**src/rtl/ahb_mem_arbiter2_if.sv**
```systemverilog
// AHB-Lite port bundle shared by the two upstream ports and the downstream memory port.
// The arbiter uses "slave" for the upstream ports and "master" for the downstream port.
interface ahb_mem_arbiter2_if;
  logic        HSEL;
  logic [31:0] HADDR;
  logic [1:0]  HTRANS;
  logic        HWRITE;
  logic [2:0]  HSIZE;
  logic [31:0] HWDATA;
  logic        HREADY;
  logic        HREADYOUT;
  logic [31:0] HRDATA;

  modport master (
    output HSEL, HADDR, HTRANS, HWRITE, HSIZE, HWDATA, HREADY,
    input  HREADYOUT, HRDATA
  );

  modport slave (
    input  HSEL, HADDR, HTRANS, HWRITE, HSIZE, HWDATA, HREADY,
    output HREADYOUT, HRDATA
  );
endinterface

```
**src/rtl/ahb_mem_arbiter2.sv**
```systemverilog
// Two-port AHB-Lite arbiter in front of one low-wait memory slave.
// The losing address phase is parked in a one-entry register per port and replayed later.
module ahb_mem_arbiter2 #(
  parameter bit FIXED_PRIO = 1'b0
) (
  input  logic               HCLK,
  input  logic               HRESET,
  ahb_mem_arbiter2_if.slave  s0,
  ahb_mem_arbiter2_if.slave  s1,
  ahb_mem_arbiter2_if.master m,
  output logic [1:0]         GRANT
);

  typedef enum logic [1:0] {
    DP_NONE = 2'd0,
    DP_P0   = 2'd1,
    DP_P1   = 2'd2
  } dpOwner_t;

  logic [1:0]  r_pendValid;
  logic [31:0] r_pendAddr  [2];
  logic [1:0]  r_pendWrite;
  logic [2:0]  r_pendSize  [2];
  dpOwner_t    r_dpOwner;
  logic        r_lastGrant;

  logic [1:0]  w_live;
  logic [1:0]  w_req;
  logic [31:0] w_liveAddr  [2];
  logic [1:0]  w_liveWrite;
  logic [2:0]  w_liveSize  [2];
  logic        w_slot;
  logic        w_anyReq;
  logic        w_winner;
  logic        w_fwd;
  logic [31:0] w_addr;
  logic        w_write;
  logic [2:0]  w_size;

  // NONSEQ and SEQ both count as a live transfer; IDLE/BUSY never do.
  assign w_live[0] = s0.HSEL & ((s0.HTRANS == 2'b10) | (s0.HTRANS == 2'b11)) & s0.HREADY;
  assign w_live[1] = s1.HSEL & ((s1.HTRANS == 2'b10) | (s1.HTRANS == 2'b11)) & s1.HREADY;

  assign w_liveAddr[0]  = s0.HADDR;
  assign w_liveAddr[1]  = s1.HADDR;
  assign w_liveWrite[0] = s0.HWRITE;
  assign w_liveWrite[1] = s1.HWRITE;
  assign w_liveSize[0]  = s0.HSIZE;
  assign w_liveSize[1]  = s1.HSIZE;

  assign w_req    = r_pendValid | w_live;
  assign w_anyReq = |w_req;
  assign w_slot   = (r_dpOwner == DP_NONE) | m.HREADYOUT;
  assign w_fwd    = w_slot & w_anyReq & ~HRESET;

  always_comb begin
    w_winner = w_req[1];
    if (w_req == 2'b11) begin
      w_winner = FIXED_PRIO ? 1'b0 : ~r_lastGrant;
    end
  end

  // A parked address phase takes precedence over the live bus of the same port.
  always_comb begin
    w_addr  = w_liveAddr[w_winner];
    w_write = w_liveWrite[w_winner];
    w_size  = w_liveSize[w_winner];
    if (r_pendValid[w_winner]) begin
      w_addr  = r_pendAddr[w_winner];
      w_write = r_pendWrite[w_winner];
      w_size  = r_pendSize[w_winner];
    end
  end

  assign m.HSEL   = w_fwd;
  assign m.HTRANS = w_fwd ? 2'b10 : 2'b00;
  assign m.HADDR  = w_fwd ? w_addr : 32'd0;
  assign m.HWRITE = w_fwd ? w_write : 1'b0;
  assign m.HSIZE  = w_fwd ? w_size : 3'd0;
  assign m.HREADY = (r_dpOwner == DP_NONE) ? 1'b1 : m.HREADYOUT;
  assign GRANT    = w_fwd ? (w_winner ? 2'b10 : 2'b01) : 2'b00;

  always_comb begin
    case (r_dpOwner)
      DP_P0:   m.HWDATA = s0.HWDATA;
      DP_P1:   m.HWDATA = s1.HWDATA;
      default: m.HWDATA = 32'd0;
    endcase
  end

  always_comb begin
    s0.HREADYOUT = 1'b1;
    s1.HREADYOUT = 1'b1;
    if (!HRESET) begin
      if (r_dpOwner == DP_P0) begin
        s0.HREADYOUT = m.HREADYOUT;
      end else if (r_pendValid[0]) begin
        s0.HREADYOUT = 1'b0;
      end
      if (r_dpOwner == DP_P1) begin
        s1.HREADYOUT = m.HREADYOUT;
      end else if (r_pendValid[1]) begin
        s1.HREADYOUT = 1'b0;
      end
    end
  end

  assign s0.HRDATA = (!HRESET && (r_dpOwner == DP_P0)) ? m.HRDATA : 32'd0;
  assign s1.HRDATA = (!HRESET && (r_dpOwner == DP_P1)) ? m.HRDATA : 32'd0;

  // A live request that is not forwarded this cycle is parked; reset drops it without replay.
  always_ff @(posedge HCLK) begin
    if (HRESET) begin
      r_pendValid <= 2'b00;
      r_dpOwner   <= DP_NONE;
      r_lastGrant <= 1'b1;
    end else begin
      if (w_slot) begin
        if (w_anyReq) begin
          r_dpOwner   <= w_winner ? DP_P1 : DP_P0;
          r_lastGrant <= w_winner;
        end else begin
          r_dpOwner <= DP_NONE;
        end
      end
      for (int i = 0; i < 2; i++) begin
        if (w_fwd && (w_winner == 1'(i))) begin
          r_pendValid[i] <= 1'b0;
        end else if (w_live[i]) begin
          r_pendValid[i] <= 1'b1;
          r_pendAddr[i]  <= w_liveAddr[i];
          r_pendWrite[i] <= w_liveWrite[i];
          r_pendSize[i]  <= w_liveSize[i];
        end
      end
    end
  end

  // A stalled port sees HREADY low, so it can never present a new transfer while parked.
  aPendLive0 : assert property (@(posedge HCLK) disable iff (HRESET)
                                !(r_pendValid[0] && w_live[0]));
  aPendLive1 : assert property (@(posedge HCLK) disable iff (HRESET)
                                !(r_pendValid[1] && w_live[1]));

endmodule

```
**src/flat_wrapper.sv**
```systemverilog
// flat-port wrapper written by rule: the top's interface ports become plain ports
module ahb_mem_arbiter2_flat 
#(
  parameter bit FIXED_PRIO = 1'b0
)
  (HCLK, HRESET, GRANT, s0_HSEL, s0_HADDR, s0_HTRANS, s0_HWRITE, s0_HSIZE, s0_HWDATA, s0_HREADY, s0_HREADYOUT, s0_HRDATA, s1_HSEL, s1_HADDR, s1_HTRANS, s1_HWRITE, s1_HSIZE, s1_HWDATA, s1_HREADY, s1_HREADYOUT, s1_HRDATA, m_HSEL, m_HADDR, m_HTRANS, m_HWRITE, m_HSIZE, m_HWDATA, m_HREADY, m_HREADYOUT, m_HRDATA);
  ahb_mem_arbiter2_if s0_i ();
  ahb_mem_arbiter2_if s1_i ();
  ahb_mem_arbiter2_if m_i ();
  input  logic HCLK;
  input  logic HRESET;
  output logic [1:0] GRANT;
  input wire logic [$bits(s0_i.HSEL)-1:0] s0_HSEL;
  input wire logic [$bits(s0_i.HADDR)-1:0] s0_HADDR;
  input wire logic [$bits(s0_i.HTRANS)-1:0] s0_HTRANS;
  input wire logic [$bits(s0_i.HWRITE)-1:0] s0_HWRITE;
  input wire logic [$bits(s0_i.HSIZE)-1:0] s0_HSIZE;
  input wire logic [$bits(s0_i.HWDATA)-1:0] s0_HWDATA;
  input wire logic [$bits(s0_i.HREADY)-1:0] s0_HREADY;
  output wire logic [$bits(s0_i.HREADYOUT)-1:0] s0_HREADYOUT;
  output wire logic [$bits(s0_i.HRDATA)-1:0] s0_HRDATA;
  input wire logic [$bits(s1_i.HSEL)-1:0] s1_HSEL;
  input wire logic [$bits(s1_i.HADDR)-1:0] s1_HADDR;
  input wire logic [$bits(s1_i.HTRANS)-1:0] s1_HTRANS;
  input wire logic [$bits(s1_i.HWRITE)-1:0] s1_HWRITE;
  input wire logic [$bits(s1_i.HSIZE)-1:0] s1_HSIZE;
  input wire logic [$bits(s1_i.HWDATA)-1:0] s1_HWDATA;
  input wire logic [$bits(s1_i.HREADY)-1:0] s1_HREADY;
  output wire logic [$bits(s1_i.HREADYOUT)-1:0] s1_HREADYOUT;
  output wire logic [$bits(s1_i.HRDATA)-1:0] s1_HRDATA;
  output wire logic [$bits(m_i.HSEL)-1:0] m_HSEL;
  output wire logic [$bits(m_i.HADDR)-1:0] m_HADDR;
  output wire logic [$bits(m_i.HTRANS)-1:0] m_HTRANS;
  output wire logic [$bits(m_i.HWRITE)-1:0] m_HWRITE;
  output wire logic [$bits(m_i.HSIZE)-1:0] m_HSIZE;
  output wire logic [$bits(m_i.HWDATA)-1:0] m_HWDATA;
  output wire logic [$bits(m_i.HREADY)-1:0] m_HREADY;
  input wire logic [$bits(m_i.HREADYOUT)-1:0] m_HREADYOUT;
  input wire logic [$bits(m_i.HRDATA)-1:0] m_HRDATA;
  assign s0_i.HSEL = s0_HSEL;
  assign s0_i.HADDR = s0_HADDR;
  assign s0_i.HTRANS = s0_HTRANS;
  assign s0_i.HWRITE = s0_HWRITE;
  assign s0_i.HSIZE = s0_HSIZE;
  assign s0_i.HWDATA = s0_HWDATA;
  assign s0_i.HREADY = s0_HREADY;
  assign s0_HREADYOUT = s0_i.HREADYOUT;
  assign s0_HRDATA = s0_i.HRDATA;
  assign s1_i.HSEL = s1_HSEL;
  assign s1_i.HADDR = s1_HADDR;
  assign s1_i.HTRANS = s1_HTRANS;
  assign s1_i.HWRITE = s1_HWRITE;
  assign s1_i.HSIZE = s1_HSIZE;
  assign s1_i.HWDATA = s1_HWDATA;
  assign s1_i.HREADY = s1_HREADY;
  assign s1_HREADYOUT = s1_i.HREADYOUT;
  assign s1_HRDATA = s1_i.HRDATA;
  assign m_HSEL = m_i.HSEL;
  assign m_HADDR = m_i.HADDR;
  assign m_HTRANS = m_i.HTRANS;
  assign m_HWRITE = m_i.HWRITE;
  assign m_HSIZE = m_i.HSIZE;
  assign m_HWDATA = m_i.HWDATA;
  assign m_HREADY = m_i.HREADY;
  assign m_i.HREADYOUT = m_HREADYOUT;
  assign m_i.HRDATA = m_HRDATA;
  ahb_mem_arbiter2 #(.FIXED_PRIO(FIXED_PRIO)) u_core (.HCLK(HCLK), .HRESET(HRESET), .s0(s0_i), .s1(s1_i), .m(m_i), .GRANT(GRANT));
endmodule
```
**config.mk**
```make
export PLATFORM = ihp-sg13g2
export DESIGN_NAME = ahb_mem_arbiter2_flat
export DESIGN_NICKNAME = d
export VERILOG_FILES = /design/src/rtl/ahb_mem_arbiter2_if.sv /design/src/rtl/ahb_mem_arbiter2.sv /design/src/flat_wrapper.sv
export SDC_FILE = /design/constraint.sdc
export NUM_CORES = 1
export LEC_CHECK = 0
export BUFFER_PORTS_ARGS = -buffer_cell sg13g2_buf_4
export CAP_MARGIN = 40
export CELL_PAD_IN_SITES_DETAIL_PLACEMENT = 1
export CELL_PAD_IN_SITES_GLOBAL_PLACEMENT = 1
export CORE_UTILIZATION = 41
export DETAILED_ROUTE_END_ITERATION = 16
export PLACE_DENSITY_LB_ADDON = 0.08
export SETUP_SLACK_MARGIN = 0.4
export SYNTH_ARGS = -nofsm -noshare
export SYNTH_HDL_FRONTEND = slang
export SYNTH_SLANG_ARGS = --single-unit
export TNS_END_PERCENT = 5
```
**constraint.sdc**
```tcl
create_clock -name HCLK -period 3.2 [get_ports HCLK]
set_clock_uncertainty 0.1 [all_clocks]
set_input_delay 0.48 -clock HCLK [delete_from_list [all_inputs] [get_ports HCLK]]
set_output_delay 0.48 -clock HCLK [all_outputs]
set_load 0.005 [all_outputs]
```
**ihp-sg13g2_excerpts/config.mk**
```make
# Excerpt of ihp-sg13g2/config.mk
# A value set with ?= is a default, which the design's own settings replace.
export DONT_USE_CELLS += \
sg13g2_lgcp_1 \
sg13g2_sighold \
sg13g2_slgcp_1 \
sg13g2_dfrbp_2
export CORE_MARGIN ?= 17.5
export PLACE_DENSITY ?= 0.65
export MIN_ROUTING_LAYER    ?= Metal2
export MAX_ROUTING_LAYER    ?= Metal5
```
**ihp-sg13g2_excerpts/tech.lef**
```lef
# Excerpt of ihp-sg13g2/lef/sg13g2_tech.lef
LAYER Metal1
  TYPE ROUTING ;
  DIRECTION HORIZONTAL ;
  PITCH 0.42 ;
  WIDTH 0.16 ;
END Metal1
LAYER Metal2
  TYPE ROUTING ;
  DIRECTION VERTICAL ;
  PITCH 0.48 ;
  WIDTH 0.20 ;
END Metal2
LAYER Metal3
  TYPE ROUTING ;
  DIRECTION HORIZONTAL ;
  PITCH 0.42 ;
  WIDTH 0.20 ;
END Metal3
LAYER Metal4
  TYPE ROUTING ;
  DIRECTION VERTICAL ;
  PITCH 0.48 ;
  WIDTH 0.20 ;
END Metal4
LAYER Metal5
  TYPE ROUTING ;
  DIRECTION HORIZONTAL ;
  PITCH 0.42 ;
  WIDTH 0.20 ;
END Metal5
# Excerpt of ihp-sg13g2/lef/sg13g2_stdcell.lef
SITE CoreSite
  CLASS CORE ;
  SIZE 0.48 BY 3.78 ;
END CoreSite
```
**ihp-sg13g2_excerpts/setRC.tcl**
```tcl
# Excerpt of ihp-sg13g2/setRC.tcl
# kohm/um and pF/um, for estimates until the routed wires are extracted.
set_layer_rc -layer Metal2 -resistance 2.53519E-03 -capacitance 1.69121E-04
set_layer_rc -layer Metal3 -resistance 1.54329E-03 -capacitance 1.82832E-04
set_layer_rc -layer Metal4 -resistance 6.31424E-04 -capacitance 1.66454E-04
set_layer_rc -layer Metal5 -resistance 6.84051E-04 -capacitance 8.57431E-05
set_wire_rc -signal -resistance 2.07259E-03 -capacitance 1.73072E-04
set_wire_rc -clock -resistance 2.48603E-03 -capacitance 1.44812E-04
```
**ihp-sg13g2_excerpts/cells.lib**
```liberty
/* An excerpt, not the whole library; the values are those that the flow read. It holds, for a
   selection of cell families, the type with the most instances after synthesis of the first run.
   Some cells of the worst setup path after layout of the first run are included. Some of that
   path's arcs have their delay table, in full. Where several tables fit an arc's edges, the slowest
   sets its delay; tables that set no delay on this path are left out. Further tables are examples,
   with their first few index points only. Other cells, attributes and tables are omitted. */
/* ihp-sg13g2/lib/sg13g2_stdcell_typ_1p20V_25C.lib */
library (sg13g2_stdcell_typ_1p20V_25C) {
  delay_model : table_lookup;
  capacitive_load_unit (1,pf);
  leakage_power_unit : "1pW";
  time_unit : "1ns";
  voltage_unit : "1V";
  nom_temperature : 25;
  nom_voltage : 1.2;
  operating_conditions (sg13g2_stdcell_typ_1p20V_25C) {
    process : 1;
    temperature : 25;
    voltage : 1.2;
  }
  power_lut_template (POWER_7x7ds1) {
    variable_1 : input_transition_time;
    variable_2 : total_output_net_capacitance;
  }
  lu_table_template (TIMING_DELAY_7x7ds1) {
    variable_1 : input_net_transition;
    variable_2 : total_output_net_capacitance;
  }
  power_lut_template (passive_POWER_7x1ds1) {
    variable_1 : input_transition_time;
  }
  cell (sg13g2_a221oi_1) {
    area : 14.5152;
    pin (Y) {
      direction : "output";
      function : "!((A1*A2)+(B1*B2)+C1)";
      max_capacitance : 0.3;
      timing () {
        related_pin : "C1";
        timing_sense : negative_unate;
        timing_type : combinational;
        when : "(!A1 * !A2 * B1 * !B2)";
        cell_rise (TIMING_DELAY_7x7ds1) {
          index_1 ("0.0186, 0.0966, 0.174, 0.3294, 0.6408, 1.263, 2.5074");
          index_2 ("0.001, 0.0234, 0.039, 0.0648, 0.108, 0.18, 0.3");
          values ( \
            "0.0608354, 0.227885, 0.341697, 0.529318, 0.843513, 1.36626, 2.23792", \
            "0.0892334, 0.26018, 0.37449, 0.563122, 0.87719, 1.40026, 2.27207", \
            "0.109292, 0.292247, 0.406441, 0.594483, 0.909389, 1.43285, 2.30499", \
            "0.137198, 0.353747, 0.473468, 0.66322, 0.977477, 1.50082, 2.3732", \
            "0.175883, 0.451569, 0.591102, 0.796462, 1.11776, 1.64131, 2.51338", \
            "0.228116, 0.588272, 0.763505, 1.01112, 1.37087, 1.91693, 2.78838", \
            "0.29925, 0.771963, 1.00366, 1.3207, 1.76815, 2.39893, 3.33436" \
          );
        }
      }
    }
    pin (A1) {
      direction : "input";
      capacitance : 0.00296655;
      rise_capacitance : 0.00294125;
      fall_capacitance : 0.00299185;
    }
    pin (A2) {
      direction : "input";
      capacitance : 0.00300247;
      rise_capacitance : 0.00305076;
      fall_capacitance : 0.00295419;
    }
    pin (B1) {
      direction : "input";
      capacitance : 0.00292453;
      rise_capacitance : 0.00291621;
      fall_capacitance : 0.00293285;
    }
    pin (B2) {
      direction : "input";
      capacitance : 0.00302059;
      rise_capacitance : 0.00308525;
      fall_capacitance : 0.00295594;
    }
    pin (C1) {
      direction : "input";
      capacitance : 0.0028559;
      rise_capacitance : 0.00293337;
      fall_capacitance : 0.00277843;
    }
  }
  cell (sg13g2_buf_4) {
    area : 14.5152;
    pin (X) {
      direction : "output";
      function : "A";
      max_capacitance : 1.2;
      timing () {
        related_pin : "A";
        timing_sense : positive_unate;
        timing_type : combinational;
        cell_fall (TIMING_DELAY_7x7ds1) {
          index_1 ("0.0186, 0.0966, 0.174, 0.3294, 0.6408, 1.263, 2.5074");
          index_2 ("0.001, 0.0936, 0.156, 0.2592, 0.432, 0.72, 1.2");
          values ( \
            "0.0624446, 0.126646, 0.162059, 0.219971, 0.3164, 0.47678, 0.744084", \
            "0.0998451, 0.165055, 0.200625, 0.258456, 0.354944, 0.515315, 0.782426", \
            "0.124525, 0.191821, 0.227359, 0.285247, 0.381483, 0.541902, 0.809068", \
            "0.159644, 0.231784, 0.267445, 0.325087, 0.421314, 0.581694, 0.848629", \
            "0.206049, 0.287523, 0.324136, 0.381138, 0.476863, 0.636349, 0.903047", \
            "0.260422, 0.356317, 0.393672, 0.451581, 0.546171, 0.704788, 0.970741", \
            "0.316414, 0.433542, 0.476436, 0.536923, 0.632485, 0.792146, 1.05667" \
          );
        }
      }
    }
    pin (A) {
      direction : "input";
      capacitance : 0.00370215;
      rise_capacitance : 0.0038592;
      fall_capacitance : 0.00354511;
    }
  }
  cell (sg13g2_dfrbpq_1) {
    area : 48.9888;
    cell_leakage_power : 510.516;
    pin (Q) {
      direction : "output";
      function : "IQ";
      max_capacitance : 0.3;
    }
    pin (CLK) {
      direction : "input";
      capacitance : 0.00276968;
      rise_capacitance : 0.00296935;
      fall_capacitance : 0.00253673;
      internal_power () {
        rise_power (passive_POWER_7x1ds1) {
          index_1 ("0.0186, 0.0966");
          values ( \
            "0.0110468, 0.0106605" \
          );
        }
      }
    }
    pin (D) {
      direction : "input";
      capacitance : 0.00141962;
      rise_capacitance : 0.00140953;
      fall_capacitance : 0.00142972;
    }
    pin (RESET_B) {
      direction : "input";
      capacitance : 0.00508666;
      rise_capacitance : 0.00509659;
      fall_capacitance : 0.00507838;
    }
    ff (IQ,IQN) {
      clear : "RESET_B'";
      clocked_on : "CLK";
      next_state : "D";
    }
  }
  cell (sg13g2_inv_1) {
    area : 5.4432;
    cell_leakage_power : 63.0032;
    pin (Y) {
      direction : "output";
      function : "!(A)";
      max_capacitance : 0.3;
    }
    pin (A) {
      direction : "input";
      capacitance : 0.00286745;
      rise_capacitance : 0.0029192;
      fall_capacitance : 0.00281571;
    }
  }
  cell (sg13g2_mux2_1) {
    area : 18.144;
    cell_leakage_power : 246.339;
    pin (X) {
      direction : "output";
      function : "(!S*A0)+(S*A1)";
      max_capacitance : 0.3;
      internal_power () {
        related_pin : "S";
        rise_power (POWER_7x7ds1) {
          index_1 ("0.0186, 0.0966, 0.174");
          index_2 ("0.001, 0.0234, 0.039");
          values ( \
            "0.00907677, 0.00945737, 0.00948487", \
            "0.00898543, 0.00934673, 0.00940513", \
            "0.00895423, 0.00924473, 0.00930633" \
          );
        }
      }
    }
    pin (A0) {
      direction : "input";
      capacitance : 0.00278055;
      rise_capacitance : 0.00282301;
      fall_capacitance : 0.00273808;
    }
    pin (A1) {
      direction : "input";
      capacitance : 0.00288461;
      rise_capacitance : 0.0029269;
      fall_capacitance : 0.00284232;
    }
    pin (S) {
      direction : "input";
      capacitance : 0.00505031;
      rise_capacitance : 0.00509659;
      fall_capacitance : 0.00500403;
    }
  }
  cell (sg13g2_nand4_1) {
    area : 10.8864;
    cell_leakage_power : 91.5718;
    pin (Y) {
      direction : "output";
      function : "!(A*B*C*D)";
      max_capacitance : 0.3;
    }
    pin (A) {
      direction : "input";
      capacitance : 0.00287103;
      rise_capacitance : 0.00290247;
      fall_capacitance : 0.00283958;
    }
    pin (B) {
      direction : "input";
      capacitance : 0.00301034;
      rise_capacitance : 0.00310698;
      fall_capacitance : 0.00291369;
    }
    pin (C) {
      direction : "input";
      capacitance : 0.00302907;
      rise_capacitance : 0.00313842;
      fall_capacitance : 0.00291972;
    }
    pin (D) {
      direction : "input";
      capacitance : 0.00299934;
      rise_capacitance : 0.00312127;
      fall_capacitance : 0.00287742;
    }
  }
  cell (sg13g2_nor2_1) {
    area : 7.2576;
    pin (Y) {
      direction : "output";
      function : "!(A+B)";
      max_capacitance : 0.3;
      timing () {
        related_pin : "B";
        timing_sense : negative_unate;
        timing_type : combinational;
        cell_fall (TIMING_DELAY_7x7ds1) {
          index_1 ("0.0186, 0.0966, 0.174, 0.3294, 0.6408, 1.263, 2.5074");
          index_2 ("0.001, 0.0234, 0.039, 0.0648, 0.108, 0.18, 0.3");
          values ( \
            "0.0219387, 0.0737406, 0.108211, 0.165142, 0.260506, 0.419373, 0.68405", \
            "0.0431965, 0.119781, 0.157191, 0.215366, 0.310773, 0.469518, 0.734276", \
            "0.0545436, 0.154157, 0.198188, 0.261703, 0.359724, 0.518755, 0.783124", \
            "0.0688692, 0.205559, 0.262306, 0.339533, 0.449556, 0.615191, 0.880689", \
            "0.0873237, 0.280785, 0.358076, 0.459941, 0.597672, 0.790102, 1.0737", \
            "0.10902, 0.384406, 0.495475, 0.63532, 0.822689, 1.06863, 1.40788", \
            "0.131103, 0.515321, 0.67762, 0.882984, 1.14255, 1.48329, 1.92656" \
          );
        }
      }
    }
    pin (A) {
      direction : "input";
      capacitance : 0.00304068;
      rise_capacitance : 0.00301218;
      fall_capacitance : 0.00306918;
    }
    pin (B) {
      direction : "input";
      capacitance : 0.00291906;
      rise_capacitance : 0.00299277;
      fall_capacitance : 0.00284534;
    }
  }
}
```
Word-level counts from Yosys, hierarchy flattened
Memory sizes are Yosys's and may differ from the RTL's.
Index checks and enable logic that the tools add are counted.
{"block": "totals", "reg_bits": 7, "mem_bits_rw": 70, "inputBits": 179, "out_inout_bits": 140, "n_memories": 2}
{"block": "classes", "n_lt_le_gt_ge": 2, "n_eq_ne": 7, "mux": 41, "n_bitwise": 16, "n_reduce_logical": 12}
{"name": "u_core.r_pendAddr", "words": 2, "width": 32, "rd": 1, "rd_ports_with_merged_regs": 0, "wr": 2, "line": "ahb_mem_arbiter2.sv:21", "rtl": "logic [31:0] r_pendAddr [2];"}
{"name": "u_core.r_pendSize", "words": 2, "width": 3, "rd": 1, "rd_ports_with_merged_regs": 0, "wr": 2, "line": "ahb_mem_arbiter2.sv:23", "rtl": "logic [2:0] r_pendSize [2];"}
{"op": "two-way mux 32 bit", "count": 7}
{"op": "case mux 32 bit (2 select lines)", "count": 1}
{"op": "two-way mux 1 bit", "count": 24}
{"op": "two-way mux 3 bit", "count": 5}
{"op": "equality test 2 bit (second input constant)", "count": 6}
{"op": "two-way mux 2 bit", "count": 4}
{"op": "bitwise AND 1 bit", "count": 6}
{"op": "AND reduction 3 bit", "count": 2}
{"op": "OR reduction 2 bit", "count": 3}
{"op": "inverter 1 bit", "count": 5}
{"op": "logical AND 1 bit", "count": 4}
{"op": "bitwise OR 1 bit", "count": 3}
{"op": "equality test 2 x 1 -> 1 bit (second input constant)", "count": 1}
{"op": "greater-or-equal comparator 2 bit (second input constant)", "count": 1}
{"op": "logical NOT 2 bit", "count": 1}
{"op": "< comparator 1 x 2 -> 1 bit (second input constant)", "count": 1}
{"op": "inverter 1 -> 2 bit", "count": 1}
{"op": "bitwise OR 2 bit", "count": 1}
{"op": "AND reduction 2 bit", "count": 1}
{"op": "logical NOT 1 bit", "count": 1}

Logic depth before layout (Yosys ltp)
Gate-level depths: netlist of the first run.
{"block": "logic_depth", "word_depth": 13, "mapped_depth": 8}

Least setup slack after synthesis of the first run
No wires, ideal clock.
{"block": "synth_timing", "kind": "input to output", "start": "input s1_HTRANS[1]", "end": "output m_HADDR[10]", "t_arrival_ps": 1198, "required_ps": 2620, "slack_ps": 1422, "path_stages": 7, "path_buffers": 3, "cell_sequence": "and3_2 a221oi_1 buf_4 buf_8 buf_8 nand4_1 nand4_1"}
{"block": "synth_between", "elab_chain_len": 13, "elab_cells_between_ends": 20, "classes_between": "eq/ne (3); mux (8); bitwise (7); reduce/logical (1); memory (1)"}
{"element": "start: declaration", "line": "flat_wrapper.sv:24", "rtl": "input wire logic [$bits(s1_i.HTRANS)-1:0] s1_HTRANS;"}
{"element": "equality test 2 bit", "line": "ahb_mem_arbiter2.sv:42", "rtl": "assign w_live[1] = s1.HSEL & ((s1.HTRANS == 2'b10) | (s1.HTRANS == 2'b11)) & s1.HREADY;"}
{"element": "bitwise OR 1 bit *", "line": "ahb_mem_arbiter2.sv:42"}
{"element": "bitwise AND 1 bit * (2 in a row)", "line": "ahb_mem_arbiter2.sv:42"}
{"element": "bitwise OR 2 bit *", "line": "ahb_mem_arbiter2.sv:51", "rtl": "assign w_req = r_pendValid | w_live;"}
{"element": "equality test 2 bit", "line": "ahb_mem_arbiter2.sv:58", "rtl": "if (w_req == 2'b11) begin"}
{"element": "two-way mux 1 bit", "line": "ahb_mem_arbiter2.sv:58"}
{"element": "inverter 1 -> 2 bit (implied by the code)", "line": "ahb_mem_arbiter2.sv:65", "rtl": "w_addr = w_liveAddr[w_winner];"}
{"element": "two-way mux 32 bit (implied by the code) (3 in a row)", "line": "ahb_mem_arbiter2.sv:65"}
{"element": "two-way mux 32 bit", "line": "ahb_mem_arbiter2.sv:68", "rtl": "if (r_pendValid[w_winner]) begin"}
{"element": "two-way mux 32 bit *", "line": "ahb_mem_arbiter2.sv:77", "rtl": "assign m.HADDR = w_fwd ? w_addr : 32'd0;"}
{"element": "end: declaration", "line": "flat_wrapper.sv:32", "rtl": "output wire logic [$bits(m_i.HADDR)-1:0] m_HADDR;"}
Every way passes the cells marked *; elsewhere a longest branch is shown, timed or not. The select of a mux whose other input is x is not followed.

Worst setup path in the final report of the first run
{"block": "layout_timing", "start": "register u_core.r_pendValid[1]", "end": "output m_HADDR[3]"}
{"block": "layout_between", "elab_chain_len": 9, "elab_cells_between_ends": 15, "classes_between": "eq/ne (1); mux (8); bitwise (4); reduce/logical (1); memory (1)"}
{"element": "start: declaration", "line": "ahb_mem_arbiter2.sv:20", "rtl": "logic [1:0] r_pendValid;"}
{"element": "start signal: assignment", "line": "ahb_mem_arbiter2.sv:114", "rtl": "r_pendValid <= 2'b00;"}
{"element": "start signal: indexed assignment", "line": "ahb_mem_arbiter2.sv:128", "rtl": "r_pendValid[i] <= 1'b0;"}
{"element": "start signal: indexed assignment", "line": "ahb_mem_arbiter2.sv:130", "rtl": "r_pendValid[i] <= 1'b1;"}
{"element": "bitwise OR 2 bit", "line": "ahb_mem_arbiter2.sv:51"}
{"element": "equality test 2 bit", "line": "ahb_mem_arbiter2.sv:58"}
{"element": "two-way mux 1 bit", "line": "ahb_mem_arbiter2.sv:58"}
{"element": "inverter 1 -> 2 bit (implied by the code)", "line": "ahb_mem_arbiter2.sv:65"}
{"element": "two-way mux 32 bit (implied by the code) (3 in a row)", "line": "ahb_mem_arbiter2.sv:65"}
{"element": "two-way mux 32 bit", "line": "ahb_mem_arbiter2.sv:68"}
{"element": "two-way mux 32 bit *", "line": "ahb_mem_arbiter2.sv:77"}
Marked as above.

Cells and area after synthesis of the first run, for the excerpt's cell types
{"lib_cell": "nand4_1", "count": 108, "area_um2": 1175.7}
{"lib_cell": "inv_1", "count": 107, "area_um2": 582.4}
{"lib_cell": "dfrbpq_1", "count": 77, "area_um2": 3772.1}
{"lib_cell": "mux2_1", "count": 72, "area_um2": 1306.4}
{"lib_cell": "a221oi_1", "count": 40, "area_um2": 580.6}
{"lib_cell": "buf_4", "count": 9, "area_um2": 130.6}
{"lib_cell": "nor2_1", "count": 6, "area_um2": 43.5}
{"lib_cell": "types not in the excerpt (23)", "count": 328, "area_um2": 3832.6}
{"lib_cell": "total", "count": 747, "area_um2": 11424.1}

Worst setup path after layout of the first run, arc by arc
Loads are pin plus wire capacitance. Wire resistance can move a delay away from a plain table lookup.
{"block": "layout_launch", "kind": "register to output", "launch_clock_arrival_ns": 0.2972}
{"lib_cell": "dfrbpq_1", "pins": "CLK->Q", "edges": "rise->rise", "wire_delay_in_ns": 0.0000, "input_slew_ns": 0.0283, "fanout": 6, "output_load_pF": 0.0258, "arc_delay_ns": 0.2328, "out_arrival_ns": 0.5300}
{"lib_cell": "buf_1", "pins": "A->X", "edges": "rise->rise", "wire_delay_in_ns": 0.0004, "input_slew_ns": 0.1106, "fanout": 8, "output_load_pF": 0.0382, "arc_delay_ns": 0.1942, "out_arrival_ns": 0.7246}
{"lib_cell": "nor2_1", "pins": "B->Y", "edges": "rise->fall", "wire_delay_in_ns": 0.0001, "input_slew_ns": 0.1612, "fanout": 1, "output_load_pF": 0.0044, "arc_delay_ns": 0.0673, "out_arrival_ns": 0.7920}
{"lib_cell": "a221oi_1", "pins": "C1->Y", "edges": "fall->rise", "wire_delay_in_ns": 0.0000, "input_slew_ns": 0.0457, "fanout": 5, "output_load_pF": 0.0382, "arc_delay_ns": 0.3466, "out_arrival_ns": 1.1386}
{"lib_cell": "buf_8", "pins": "A->X", "edges": "rise->rise", "wire_delay_in_ns": 0.0006, "input_slew_ns": 0.5239, "fanout": 7, "output_load_pF": 0.0437, "arc_delay_ns": 0.2039, "out_arrival_ns": 1.3431}
{"lib_cell": "buf_1", "pins": "A->X", "edges": "rise->rise", "wire_delay_in_ns": 0.0013, "input_slew_ns": 0.0538, "fanout": 6, "output_load_pF": 0.0244, "arc_delay_ns": 0.1331, "out_arrival_ns": 1.4776}
{"lib_cell": "buf_1", "pins": "A->X", "edges": "rise->rise", "wire_delay_in_ns": 0.0004, "input_slew_ns": 0.1055, "fanout": 4, "output_load_pF": 0.0147, "arc_delay_ns": 0.1260, "out_arrival_ns": 1.6040}
{"lib_cell": "nand3b_1", "pins": "A_N->Y", "edges": "rise->rise", "wire_delay_in_ns": 0.0001, "input_slew_ns": 0.0692, "fanout": 1, "output_load_pF": 0.0054, "arc_delay_ns": 0.0893, "out_arrival_ns": 1.6933}
{"lib_cell": "nand4_1", "pins": "A->Y", "edges": "rise->fall", "wire_delay_in_ns": 0.0000, "input_slew_ns": 0.0592, "fanout": 1, "output_load_pF": 0.0109, "arc_delay_ns": 0.1516, "out_arrival_ns": 1.8449}
{"lib_cell": "buf_4", "pins": "A->X", "edges": "fall->fall", "wire_delay_in_ns": 0.0002, "input_slew_ns": 0.1526, "fanout": 1, "output_load_pF": 0.0117, "arc_delay_ns": 0.1254, "out_arrival_ns": 1.9706}
{"block": "layout_path_end", "t_arrival_ns": 1.9708, "required_ns": 2.6200, "slack_ns": 0.6492}

==> results.sh, run 1 <==
export IMPL_outcome="finished, violations left"
export IMPL_violations="fanout limit"
export IMPL_postRouteAntennaNets=0
export IMPL_power_density_nw_per_um2=202.6
export IMPL_routedWlPerCell_um=31.24
export IMPL_start_util=0.4220
export IMPL_drive_gt1_frac=0.2917
export IMPL_yosys_warnings=1
export IMPL_numClockSinks=77
export IMPL_post_cts_setup_buffers=0
export IMPL_clock_fmax_mhz=392.0
export IMPL_endpoint_kind="output port"
export IMPL_clockBufferDepth=2
export IMPL_core_um2=27070
export IMPL_clockRootBuffer="buf_8"
export IMPL_worstPathRequired_ns=2.62
export IMPL_slew_violations=0
export IMPL_pwr_share_comb=0.191
export IMPL_ir_drop_mv=6.697
export IMPL_cts_tree="built"
export IMPL_first_pass_iters=4
export IMPL_avgViaCountPerCell=5.711
export IMPL_fillers=1911
export IMPL_ys_flop_type="dfrbpq_1"
export IMPL_cap_violations=0
export IMPL_path_clk_slew_ns=0.03
export IMPL_yosysTopAreaCell="dfrbpq_1"
export IMPL_synth_compound_area_frac=0.08883
export IMPL_place_area_um2=16120
export IMPL_hp_start="u_core.r_pendAddr[0][6]"
export IMPL_worst_slew_pin_slew_ns=0.5239
export IMPL_grt_overflow=0
export IMPL_taps=0
export IMPL_synth_xor_area_frac=0
export IMPL_cts_htree_levels=4
export IMPL_yosysMostFrequentCell="nand4_1"
export IMPL_min_period_ns=2.551
export IMPL_leakage_uw=0.6448
export IMPL_grt_pass1_wl_um=56040
export IMPL_rsz0062_at_grt="no"
export IMPL_cp_startpoint="u_core.r_pendValid[1]"
export IMPL_synth_top_area_share=0.3302
export IMPL_synth_area_per_cell_um2=15.29
export IMPL_gp_congestion=0.6546
export IMPL_post_cts_resized=0
export IMPL_setup_violations=0
export IMPL_synth_area_leaders="dfrbpq_1 33%, mux2_1 11%, nand4_1 10%"
export IMPL_p_sw_uw=681.5
export IMPL_critPathKind="flip-flop to output port"
export IMPL_p_sw_frac=0.1992
export IMPL_metal4_length_um=819
export IMPL_port_buffers=315
export IMPL_cts_made_buffers=17
export IMPL_final_cell_area_um2=16890
export IMPL_grt_usage=0.1210
export IMPL_dp_hpwl_um=31850
export IMPL_wl_metal3_um=17400
export IMPL_synthSimpleGateAreaFrac=0.2919
export IMPL_clock_latency_ns=0.30
export IMPL_worstPathMaxFanout=8
export IMPL_antenna_cells=0
export IMPL_internal_power_uw=2739
export IMPL_synth_commonest_cells="108 x nand4_1, 107 x inv_1, 77 x dfrbpq_1"
export IMPL_num_io_pins=319
export IMPL_drt_iter0_drc=425
export IMPL_seqPwrFrac=0.493
export IMPL_crit_arrival_ns=1.97
export IMPL_ys_ff_latch=77
export IMPL_rr_startpoint="u_core.r_lastGrant"
export IMPL_syn_to_final_growth_pct=47.80
export IMPL_hold_violations=0
export IMPL_cts_hold_buf=0
export IMPL_clockPowerShare=0.317
export IMPL_grt_start_max_net_pins=17
export IMPL_fin_util=0.6238
export IMPL_hold_class="flip-flop to flip-flop"
export IMPL_fin_setup_tns_ns=0
export IMPL_die_area_um2=40780
export IMPL_synth_seq_area_share=0.3302
export IMPL_period_share=0.7971
export IMPL_drc=0
export IMPL_max_slew_margin=0.7911
export IMPL_final_nets=1371
export IMPL_rows=43
export IMPL_fp_dieH_um=201.9
export IMPL_dieWidth_um=201.9
export IMPL_fanout_violations=1
export IMPL_drt_metal2_wl_um=19040
export IMPL_yosysUniqueCellTypes=30
export IMPL_synthMuxAreaShare=0.1144
export IMPL_syn_inst=747
export IMPL_hold_worst_slack_ns=0.2178
export IMPL_antenna_found_initial=0
export IMPL_routed_wirelength_um=37260
export IMPL_critPathLaunchType="flip-flop"
export IMPL_synth_area_um2=11430
export IMPL_grt_pass1_vias=7294
export IMPL_synth_comb_area_leader="simple AND/OR/NAND/NOR gates"
export IMPL_vias=6813
==> registers in the layout, summed over array words and instances (netlist names) <==
register	count
u_core.r_dpOwner	2
u_core.r_lastGrant	1
u_core.r_pendWrite	2
u_core.r_pendValid	2
u_core.r_pendAddr	64
u_core.r_pendSize	6
==> area by class of cell <==
type | instances | area [µm²] | share of cell area
tie cells | 78 | 566.1 | 0.03352
inverters | 108 | 589.7 | 0.03492
flip-flops and latches | 77 | 3772 | 0.2234
clock inverters | 3 | 16.33 | 0.0009670
clock buffers | 17 | 749.3 | 0.04438
repair buffers | 441 | 5536 | 0.3278
multi-input cells | 469 | 5657 | 0.3350
==> final timing paths <==
path / end / slack (ns) / cells past startpoint
setup reg to reg: u_core.r_pendAddr[1][21] / 1.12 / 7
hold / removal: u_core.r_pendAddr[0][6] / 0.22 / 1
hold reg to reg: u_core.r_pendAddr[0][6] / 0.22 / 1
setup / recovery: m_HADDR[3] / 0.65 / 9
==> power groups by stage <==
| stage | Clock [µW] | Combinational (µW) | Sequential (µW) |
|---|---|---|---|
| finish | 1080 | 652 | 1690 |
| global route | 1140 | 708 | 1710 |
| CTS | 1100 | 653 | 1690 |
| detailed placement | 0 | 646 | 1700 |
| global placement | 0 | 628 | 1690 |
| floorplan | 0 | 376 | 1670 |
==> cells in the final DEF, fill, tap and decap left out, types with 16 or more instances in the layout <==
master and count:
buf_4 315, buf_1 115, inv_1 110, nand4_1 108, dfrbpq_1 77, tiehi 77
nand3b_1 73, mux2_1 72, and2_1 68, a221oi_1 40, nor3_1 38, a22oi_1 32
buf_16 16
==> layer usage <==
metal / GRT usage / up-vias / part of all wire
Metal4: 0.001731 / 0 / 0.022
Metal5: 0 / - / 0
Metal2: 0.2938 / 3169 / 0.51
Metal1: - / 3545 / -
Metal3: 0.1986 / 99 / 0.47
==> metrics by stage <==
step / setup slack [ns] / power [µW] / std cells
floorplan: 1.422 / 2041 / 823
global placement: 0.6814 / 2320 / 1173
detailed placement: 0.6218 / 2345 / 1173
CTS: 0.5734 / 3438 / 1193
global route: 0.4142 / 3551 / 1193
finish: 0.6492 / 3421 / 1193
==> cells by family after synthesis <==
| family | after synthesis |
|---|---|
| compound gates | 80 |
| buf+inv | 199 |
| flops | 77 |
| mux | 72 |
| other cells | 2 |
| simple gates | 317 |
==> worst max-delay path: stages (launching register included) <==
cell and delay [ns]:
dfrbpq_1 0.23, buf_1 0.19, nor2_1 0.07, a221oi_1 0.35
buf_8 0.20, buf_1 0.13, buf_1 0.13, nand3b_1 0.09
nand4_1 0.15, buf_4 0.13
Note: power is estimated with default switching activity, not from simulation.
==> run 2, diff against run 1 <==
--- a/config.mk
+++ b/config.mk
@@ -5,11 +5,12 @@
 export SDC_FILE = /design/constraint.sdc
 export NUM_CORES = 1
 export LEC_CHECK = 0
+export ABC_AREA = 1
 export BUFFER_PORTS_ARGS = -buffer_cell sg13g2_buf_4
 export CAP_MARGIN = 40
 export CELL_PAD_IN_SITES_DETAIL_PLACEMENT = 1
 export CELL_PAD_IN_SITES_GLOBAL_PLACEMENT = 1
-export CORE_UTILIZATION = 41
+export CORE_UTILIZATION = 31
 export DETAILED_ROUTE_END_ITERATION = 16
 export PLACE_DENSITY_LB_ADDON = 0.08
 export SETUP_SLACK_MARGIN = 0.4
==> constraint.sdc (replaced) <==
create_clock -name HCLK -period 2.3 [get_ports HCLK]
set_clock_uncertainty 0.1 [all_clocks]
set_input_delay 0.345 -clock HCLK [delete_from_list [all_inputs] [get_ports HCLK]]
set_output_delay 0.345 -clock HCLK [all_outputs]
set_load 0.005 [all_outputs]
==> results.sh, run 2 <==
export IMPL_power_density_nw_per_um2=279.5
export IMPL_cts_tree="built"
export IMPL_rr_startpoint="u_core.r_dpOwner[1]"
export IMPL_p_sw_uw=1054
export IMPL_use_metal2=0.2259
export IMPL_top_register="u_core.r_pendAddr"
export IMPL_clock_fmax_mhz=531.4
export IMPL_hold_worst_slack_ns=0.1155
export IMPL_ys_ff_latch=77
export IMPL_taps=0
export IMPL_fin_setup_tns_ns=0
export IMPL_grt_start_max_net_pins=17
export IMPL_die_area_um2=48960
export IMPL_worst_slew_pin_slew_ns=0.2491
export IMPL_most_common_layout_cells="327 x buf_4, 249 x nand2_1, 185 x nand3_1"
export IMPL_synth_seq_area_share=0.3507
export IMPL_port_buffers=315
export IMPL_path_clk_slew_ns=0.03
export IMPL_core_um2=33700
export IMPL_rsz0062_at_grt="yes"
export IMPL_rows=48
export IMPL_dieWidth_um=221.3
export IMPL_synth_comb_area_leader="simple AND/OR/NAND/NOR gates"
export IMPL_cap_violations=0
export IMPL_rr_worst_depth=15
export IMPL_cp_startpoint="u_core.r_pendValid[0]"
export IMPL_min_period_ns=1.882
export IMPL_antenna_cells=0
export IMPL_ys_flop_type="dfrbpq_1"
export IMPL_cts_htree_levels=4
export IMPL_avgViaCountPerCell=4.932
export IMPL_numClockSinks=77
export IMPL_gp_congestion=0.5278
export IMPL_yosysUniqueCellTypes=20
export IMPL_min_path_cells=2
export IMPL_routedWlPerCell_um=26.05
export IMPL_worstPathRequired_ns=1.86
export IMPL_yosys_warnings=1
export IMPL_fin_util=0.5180
export IMPL_synth_compound_area_frac=0.03475
export IMPL_worst_r2r_endpoint="u_core.r_pendAddr[0][13]"
export IMPL_min_to="u_core.r_dpOwner[1]"
export IMPL_syn_inst=975
export IMPL_grt_use_metal3=0.1815
export IMPL_fp_dieH_um=221.3
export IMPL_drc=0
export IMPL_violations="fanout limit"
export IMPL_synth_area_leaders="dfrbpq_1 35%, nand2_1 18%, nand3_1 16%"
export IMPL_synth_area_um2=10760
export IMPL_grt_overflow=0
export IMPL_dp_hpwl_um=31880
export IMPL_grt_usage=0.1012
export IMPL_postRouteAntennaNets=0
export IMPL_cts_hold_buf=0
export IMPL_synth_xor_area_frac=0
export IMPL_clock_latency_ns=0.30
export IMPL_crit_arrival_ns=1.44
export IMPL_max_slew_margin=0.9007
export IMPL_cts_made_buffers=17
export IMPL_place_area_um2=16020
export IMPL_vias=7151
export IMPL_final_nets=1628
export IMPL_r2r_slack_ns=0.50
export IMPL_slew_violations=0
export IMPL_internal_power_uw=3826
export IMPL_drive_gt1_frac=0.2855
export IMPL_leakage_uw=1.000
export IMPL_seqPwrFrac=0.471
export IMPL_critPathLaunchType="flip-flop"
export IMPL_synth_area_per_cell_um2=11.03
export IMPL_first_pass_iters=4
export IMPL_use_metal4=0.0006285
export IMPL_hp_start="HRESET"
export IMPL_clockBufferDepth=2
export IMPL_grt_pass1_wl_um=55740
export IMPL_largest_reg_flops=64
export IMPL_routed_wirelength_um=37770
export IMPL_yosysMostFrequentCell="nand2_1"
export IMPL_hold_violations=0
export IMPL_antenna_found_initial=0
export IMPL_p_sw_frac=0.2159
export IMPL_final_common_cell="buf_4"
export IMPL_drt_iter0_drc=308
export IMPL_pwr_share_comb=0.219
export IMPL_clockRootBuffer="buf_8"
export IMPL_synth_top_area_share=0.3507
export IMPL_setup_violations=0
export IMPL_fanout_violations=1
export IMPL_final_cell_area_um2=17460
export IMPL_synthMuxAreaShare=0
export IMPL_endpoint_kind="output port"
export IMPL_outcome="finished, violations left"
export IMPL_synth_commonest_cells="262 x nand2_1, 185 x nand3_1, 182 x inv_1"
export IMPL_yosysTopAreaCell="dfrbpq_1"
export IMPL_largestRegisters="u_core.r_pendAddr x64, u_core.r_pendSize x6"
export IMPL_ir_drop_mv=6.456
export IMPL_busiest_layer="Metal2"
export IMPL_hold_class="primary input to flip-flop"
export IMPL_worstPathMaxFanout=5
export IMPL_period_share=0.8181
export IMPL_num_io_pins=319
export IMPL_grt_pass1_vias=7776
export IMPL_start_util=0.3191
export IMPL_critPathKind="flip-flop to output port"
export IMPL_synthSimpleGateAreaFrac=0.4534
export IMPL_clockPowerShare=0.309
export IMPL_syn_to_final_growth_pct=62.33
-- run 2: timing repair --
item,in CTS,in global routing
gates cloned,0,0
pin swaps,7,29
resized for setup,50,51
endpoints found under the setup margin,83,126
setup buffers,21,7
-- run 2: kinds of logic after synthesis --
kind of cell / after synthesis
simple gates: 597
buf+inv: 258
flops: 77
compound gates: 41
other cells: 2
-- run 2: cell type report --
class / count / area, µm²
Sequential cell: 77 / 3779
Inverter: 182 / 994.3
Multi-Input combinational cell: 638 / 5323
Timing Repair Buffer: 455 / 6031
Clock inverter: 3 / 16.33
Fill cell: 2572 / 16240
Clock buffer: 17 / 749.3
Tie cell: 78 / 566.1
-- run 2: worst max-delay path by stage --
| stage | endpoint | slack [ns] |
|---|---|---|
| finish | m_HADDR[1] | 0.42 |
| global route | m_HWDATA[12] | 0.31 |
| CTS | m_HADDR[29] | 0.34 |
| detailed placement | m_HADDR[0] | 0.14 |
| global placement | m_HADDR[0] | 0.17 |
| floorplan | m_HADDR[22] | 0.74 |
-- run 2: power by group through the flow --
stage               sequential [µW]  combinational [µW]  clock [µW]
finish                         2300                1070        1510
global route                   2330                1190        1590
CTS                            2300                1040        1540
detailed placement             2320                 999           0
global placement               2310                 979           0
floorplan                      2280                 507           0
-- run 2: per-stage QoR --
stage	std cells	setup slack, ns	power [µW]
after global placement	1402	0.1730	3288
after global routing	1450	0.3082	5105
after CTS	1443	0.3408	4889
after floorplan	1051	0.7439	2790
after detailed placement	1402	0.1447	3316
final	1450	0.4183	4880
-- run 2: layer usage --
layer	part of all wire	routed length (µm)	vias up
Metal1	-	-	3942
Metal2	0.49	18570	3172
Metal3	0.50	18830	37
Metal4	0.0096	364	0
Metal5	0	0	-
-- run 2: critical path, cell delays in order, from the launching register on --
cell      delay (ns)
dfrbpq_2        0.19
inv_2           0.06
nand2_2         0.08
nand2_2         0.05
nand2_2         0.11
nand2_2         0.07
buf_4           0.12
buf_1           0.11
buf_1           0.10
nand2_1         0.05
nand3_1         0.05
nand2_1         0.06
buf_4           0.09
==> run 3, diff against run 2 <==
==> constraint.sdc (replaced) <==
create_clock -name HCLK -period 1.5 [get_ports HCLK]
set_clock_uncertainty 0.1 [all_clocks]
set_input_delay 0.225 -clock HCLK [delete_from_list [all_inputs] [get_ports HCLK]]
set_output_delay 0.225 -clock HCLK [all_outputs]
set_load 0.005 [all_outputs]
==> results.sh, run 3 (same netlist as run 2, synthesis figures left out) <==
export IMPL_worst_path_max_delay_cell="dfrbpq_2"
export IMPL_drive_gt1_frac=0.3362
export IMPL_fillers=2471
export IMPL_clockRootBuffer="buf_8"
export IMPL_slew_violations=0
export IMPL_cp_num_buf_inv=4
export IMPL_worst_slew_pin_slew_ns=0.1880
export IMPL_antenna_cells=0
export IMPL_syn_to_final_growth_pct=82.52
export IMPL_ir_drop_mv=20.31
export IMPL_final_nets=1710
export IMPL_worstPathMaxFanout=5
export IMPL_top_layer="Metal5"
export IMPL_slowest_delay_ns=0.19
export IMPL_gp_congestion=0.5203
export IMPL_port_buffers=315
export IMPL_grt_usage=0.1091
export IMPL_max_slew_margin=0.9250
export IMPL_rsz0062_at_grt="yes"
export IMPL_final_common_cell="buf_4"
export IMPL_grt_pass1_vias=8186
export IMPL_place_area_um2=16890
export IMPL_hp_start="s0_HADDR[16]"
export IMPL_drc=0
export IMPL_cts_made_buffers=17
export IMPL_core_um2=33700
export IMPL_path_clk_slew_ns=0.03
export IMPL_multi_input_area_um2=5436
export IMPL_violations="fanout limit, setup timing"
export IMPL_setup_violations=49
export IMPL_taps=0
export IMPL_leakage_uw=0.9003
export IMPL_worstPathRequired_ns=1.17
export IMPL_vias=7637
export IMPL_rr_startpoint="u_core.r_pendValid[0]"
export IMPL_place_worst_setup_slack_ns=-0.3239
export IMPL_p_total_uw=7863
export IMPL_cp_startpoint="u_core.r_dpOwner[1]"
export IMPL_fp_dieH_um=221.3
export IMPL_avgViaCountPerCell=4.985
export IMPL_min_period_ns=1.724
export IMPL_power_density_nw_per_um2=400.5
export IMPL_num_io_pins=319
export IMPL_outcome="finished, violations left"
export IMPL_drt_metal2_wl_um=20500
export IMPL_die_area_um2=48960
export IMPL_grt_overflow=0
export IMPL_start_util=0.3191
export IMPL_dieWidth_um=221.3
export IMPL_grt_start_max_net_pins=17
export IMPL_clock_latency_ns=0.29
export IMPL_cap_violations=0
export IMPL_first_pass_iters=4
export IMPL_crit_family="simple AND/OR/NAND/NOR gates"
export IMPL_final_cell_area_um2=19630
export IMPL_hold_violations=0
export IMPL_dp_hpwl_um=33390
export IMPL_crit_chain="o21ai_1, nand3_1, buf_4, nor2_2, buf_8, buf_8, nand3_1, nand2_1, buf_4"
export IMPL_postRouteAntennaNets=0
export IMPL_drt_iter0_drc=347
export IMPL_wl_metal3_um=20110
export IMPL_endpoint_kind="output port"
export IMPL_clockBufferDepth=2
export IMPL_largestRegisters="u_core.r_pendAddr x64, u_core.r_pendSize x6"
export IMPL_numClockSinks=77
export IMPL_hold_class="primary input to flip-flop"
export IMPL_fin_ws_ns=-0.2243
export IMPL_metal4_length_um=368
export IMPL_grt_pass1_wl_um=60740
export IMPL_critPathLaunchType="flip-flop"
export IMPL_regArea_um2=3779
export IMPL_routedWlPerCell_um=26.75
export IMPL_critPathKind="flip-flop to output port"
export IMPL_antenna_found_initial=0
export IMPL_period_share=1.150
export IMPL_rows=48
export IMPL_most_common_layout_cells="320 x buf_4, 224 x nand2_1, 185 x nand3_1"
export IMPL_clock_fmax_mhz=580.0
export IMPL_largest_reg_flops=64
export IMPL_crit_arrival_ns=1.40
export IMPL_routed_wirelength_um=40980
export IMPL_fanout_violations=1
export IMPL_top_register="u_core.r_pendAddr"
export IMPL_cts_htree_levels=4
export IMPL_cts_tree="built"
[run 3: cell types whose count changed in the layout (fill, tap and decap cells not counted), sizes merged]
cell         previous run  this run
dlygate4sd3             0        38
buf                   472       516
[run 3: worst paths after layout]
path	depth (start not counted)	slack (ns)	end
max	9	-0.22	m_HADDR[9]
min	3	0.01	u_core.r_pendAddr[0][16]
max reg2reg	15	-0.01	u_core.r_pendAddr[0][1]
min reg2reg	2	0.18	u_core.r_pendAddr[1][18]
[run 3: layout make-up]
cell class,instances,area share
clock inverters,3,0.0008318
repair buffers,537,0.4114
tie cells,78,0.02884
multi-input cells,638,0.2769
flip-flops and latches,77,0.1925
clock buffers,17,0.03817
inverters,182,0.05139
[run 3: worst register-to-register path, delay by kind of cell (launching register included)]
family,cells,stage delay (ns)
buf+inv,8,0.56
flops,1,0.20
simple gates,6,0.35
compound gates,1,0.16
[run 3: timing repair]
action	in CTS	in global routing
endpoints found under the setup margin	213	215
endpoints found under the hold margin	37	1
setup buffers	33	3
resized for setup	154	31
hold buffers	37	1
pin swaps	60	53
[run 3: per-stage QoR]
step           std cells  setup TNS [ns]    util  hold slack [ns]
2_1_floorplan       1051               0       -           0.1632
3_3_place_gp        1437          -15.81  0.5009           0.1721
3_5_place_dp        1438          -18.12  0.5011           0.1759
4_1_cts             1528          -6.489  0.5762        0.0005068
5_1_grt             1532          -19.94  0.5825         0.001696
6_report            1532          -7.406  0.5825          0.01240
[run 3: report_power, final]
part           switching, µW  internal, µW
Combinational            844          1140
Clock                    725          1600
Sequential               164          3390
[run 3: routing by layer]
metal	up-vias	GRT usage
Metal5	-	0
Metal4	2	0.002963
Metal3	46	0.1872
Metal2	3481	0.2522
Metal1	4108	-
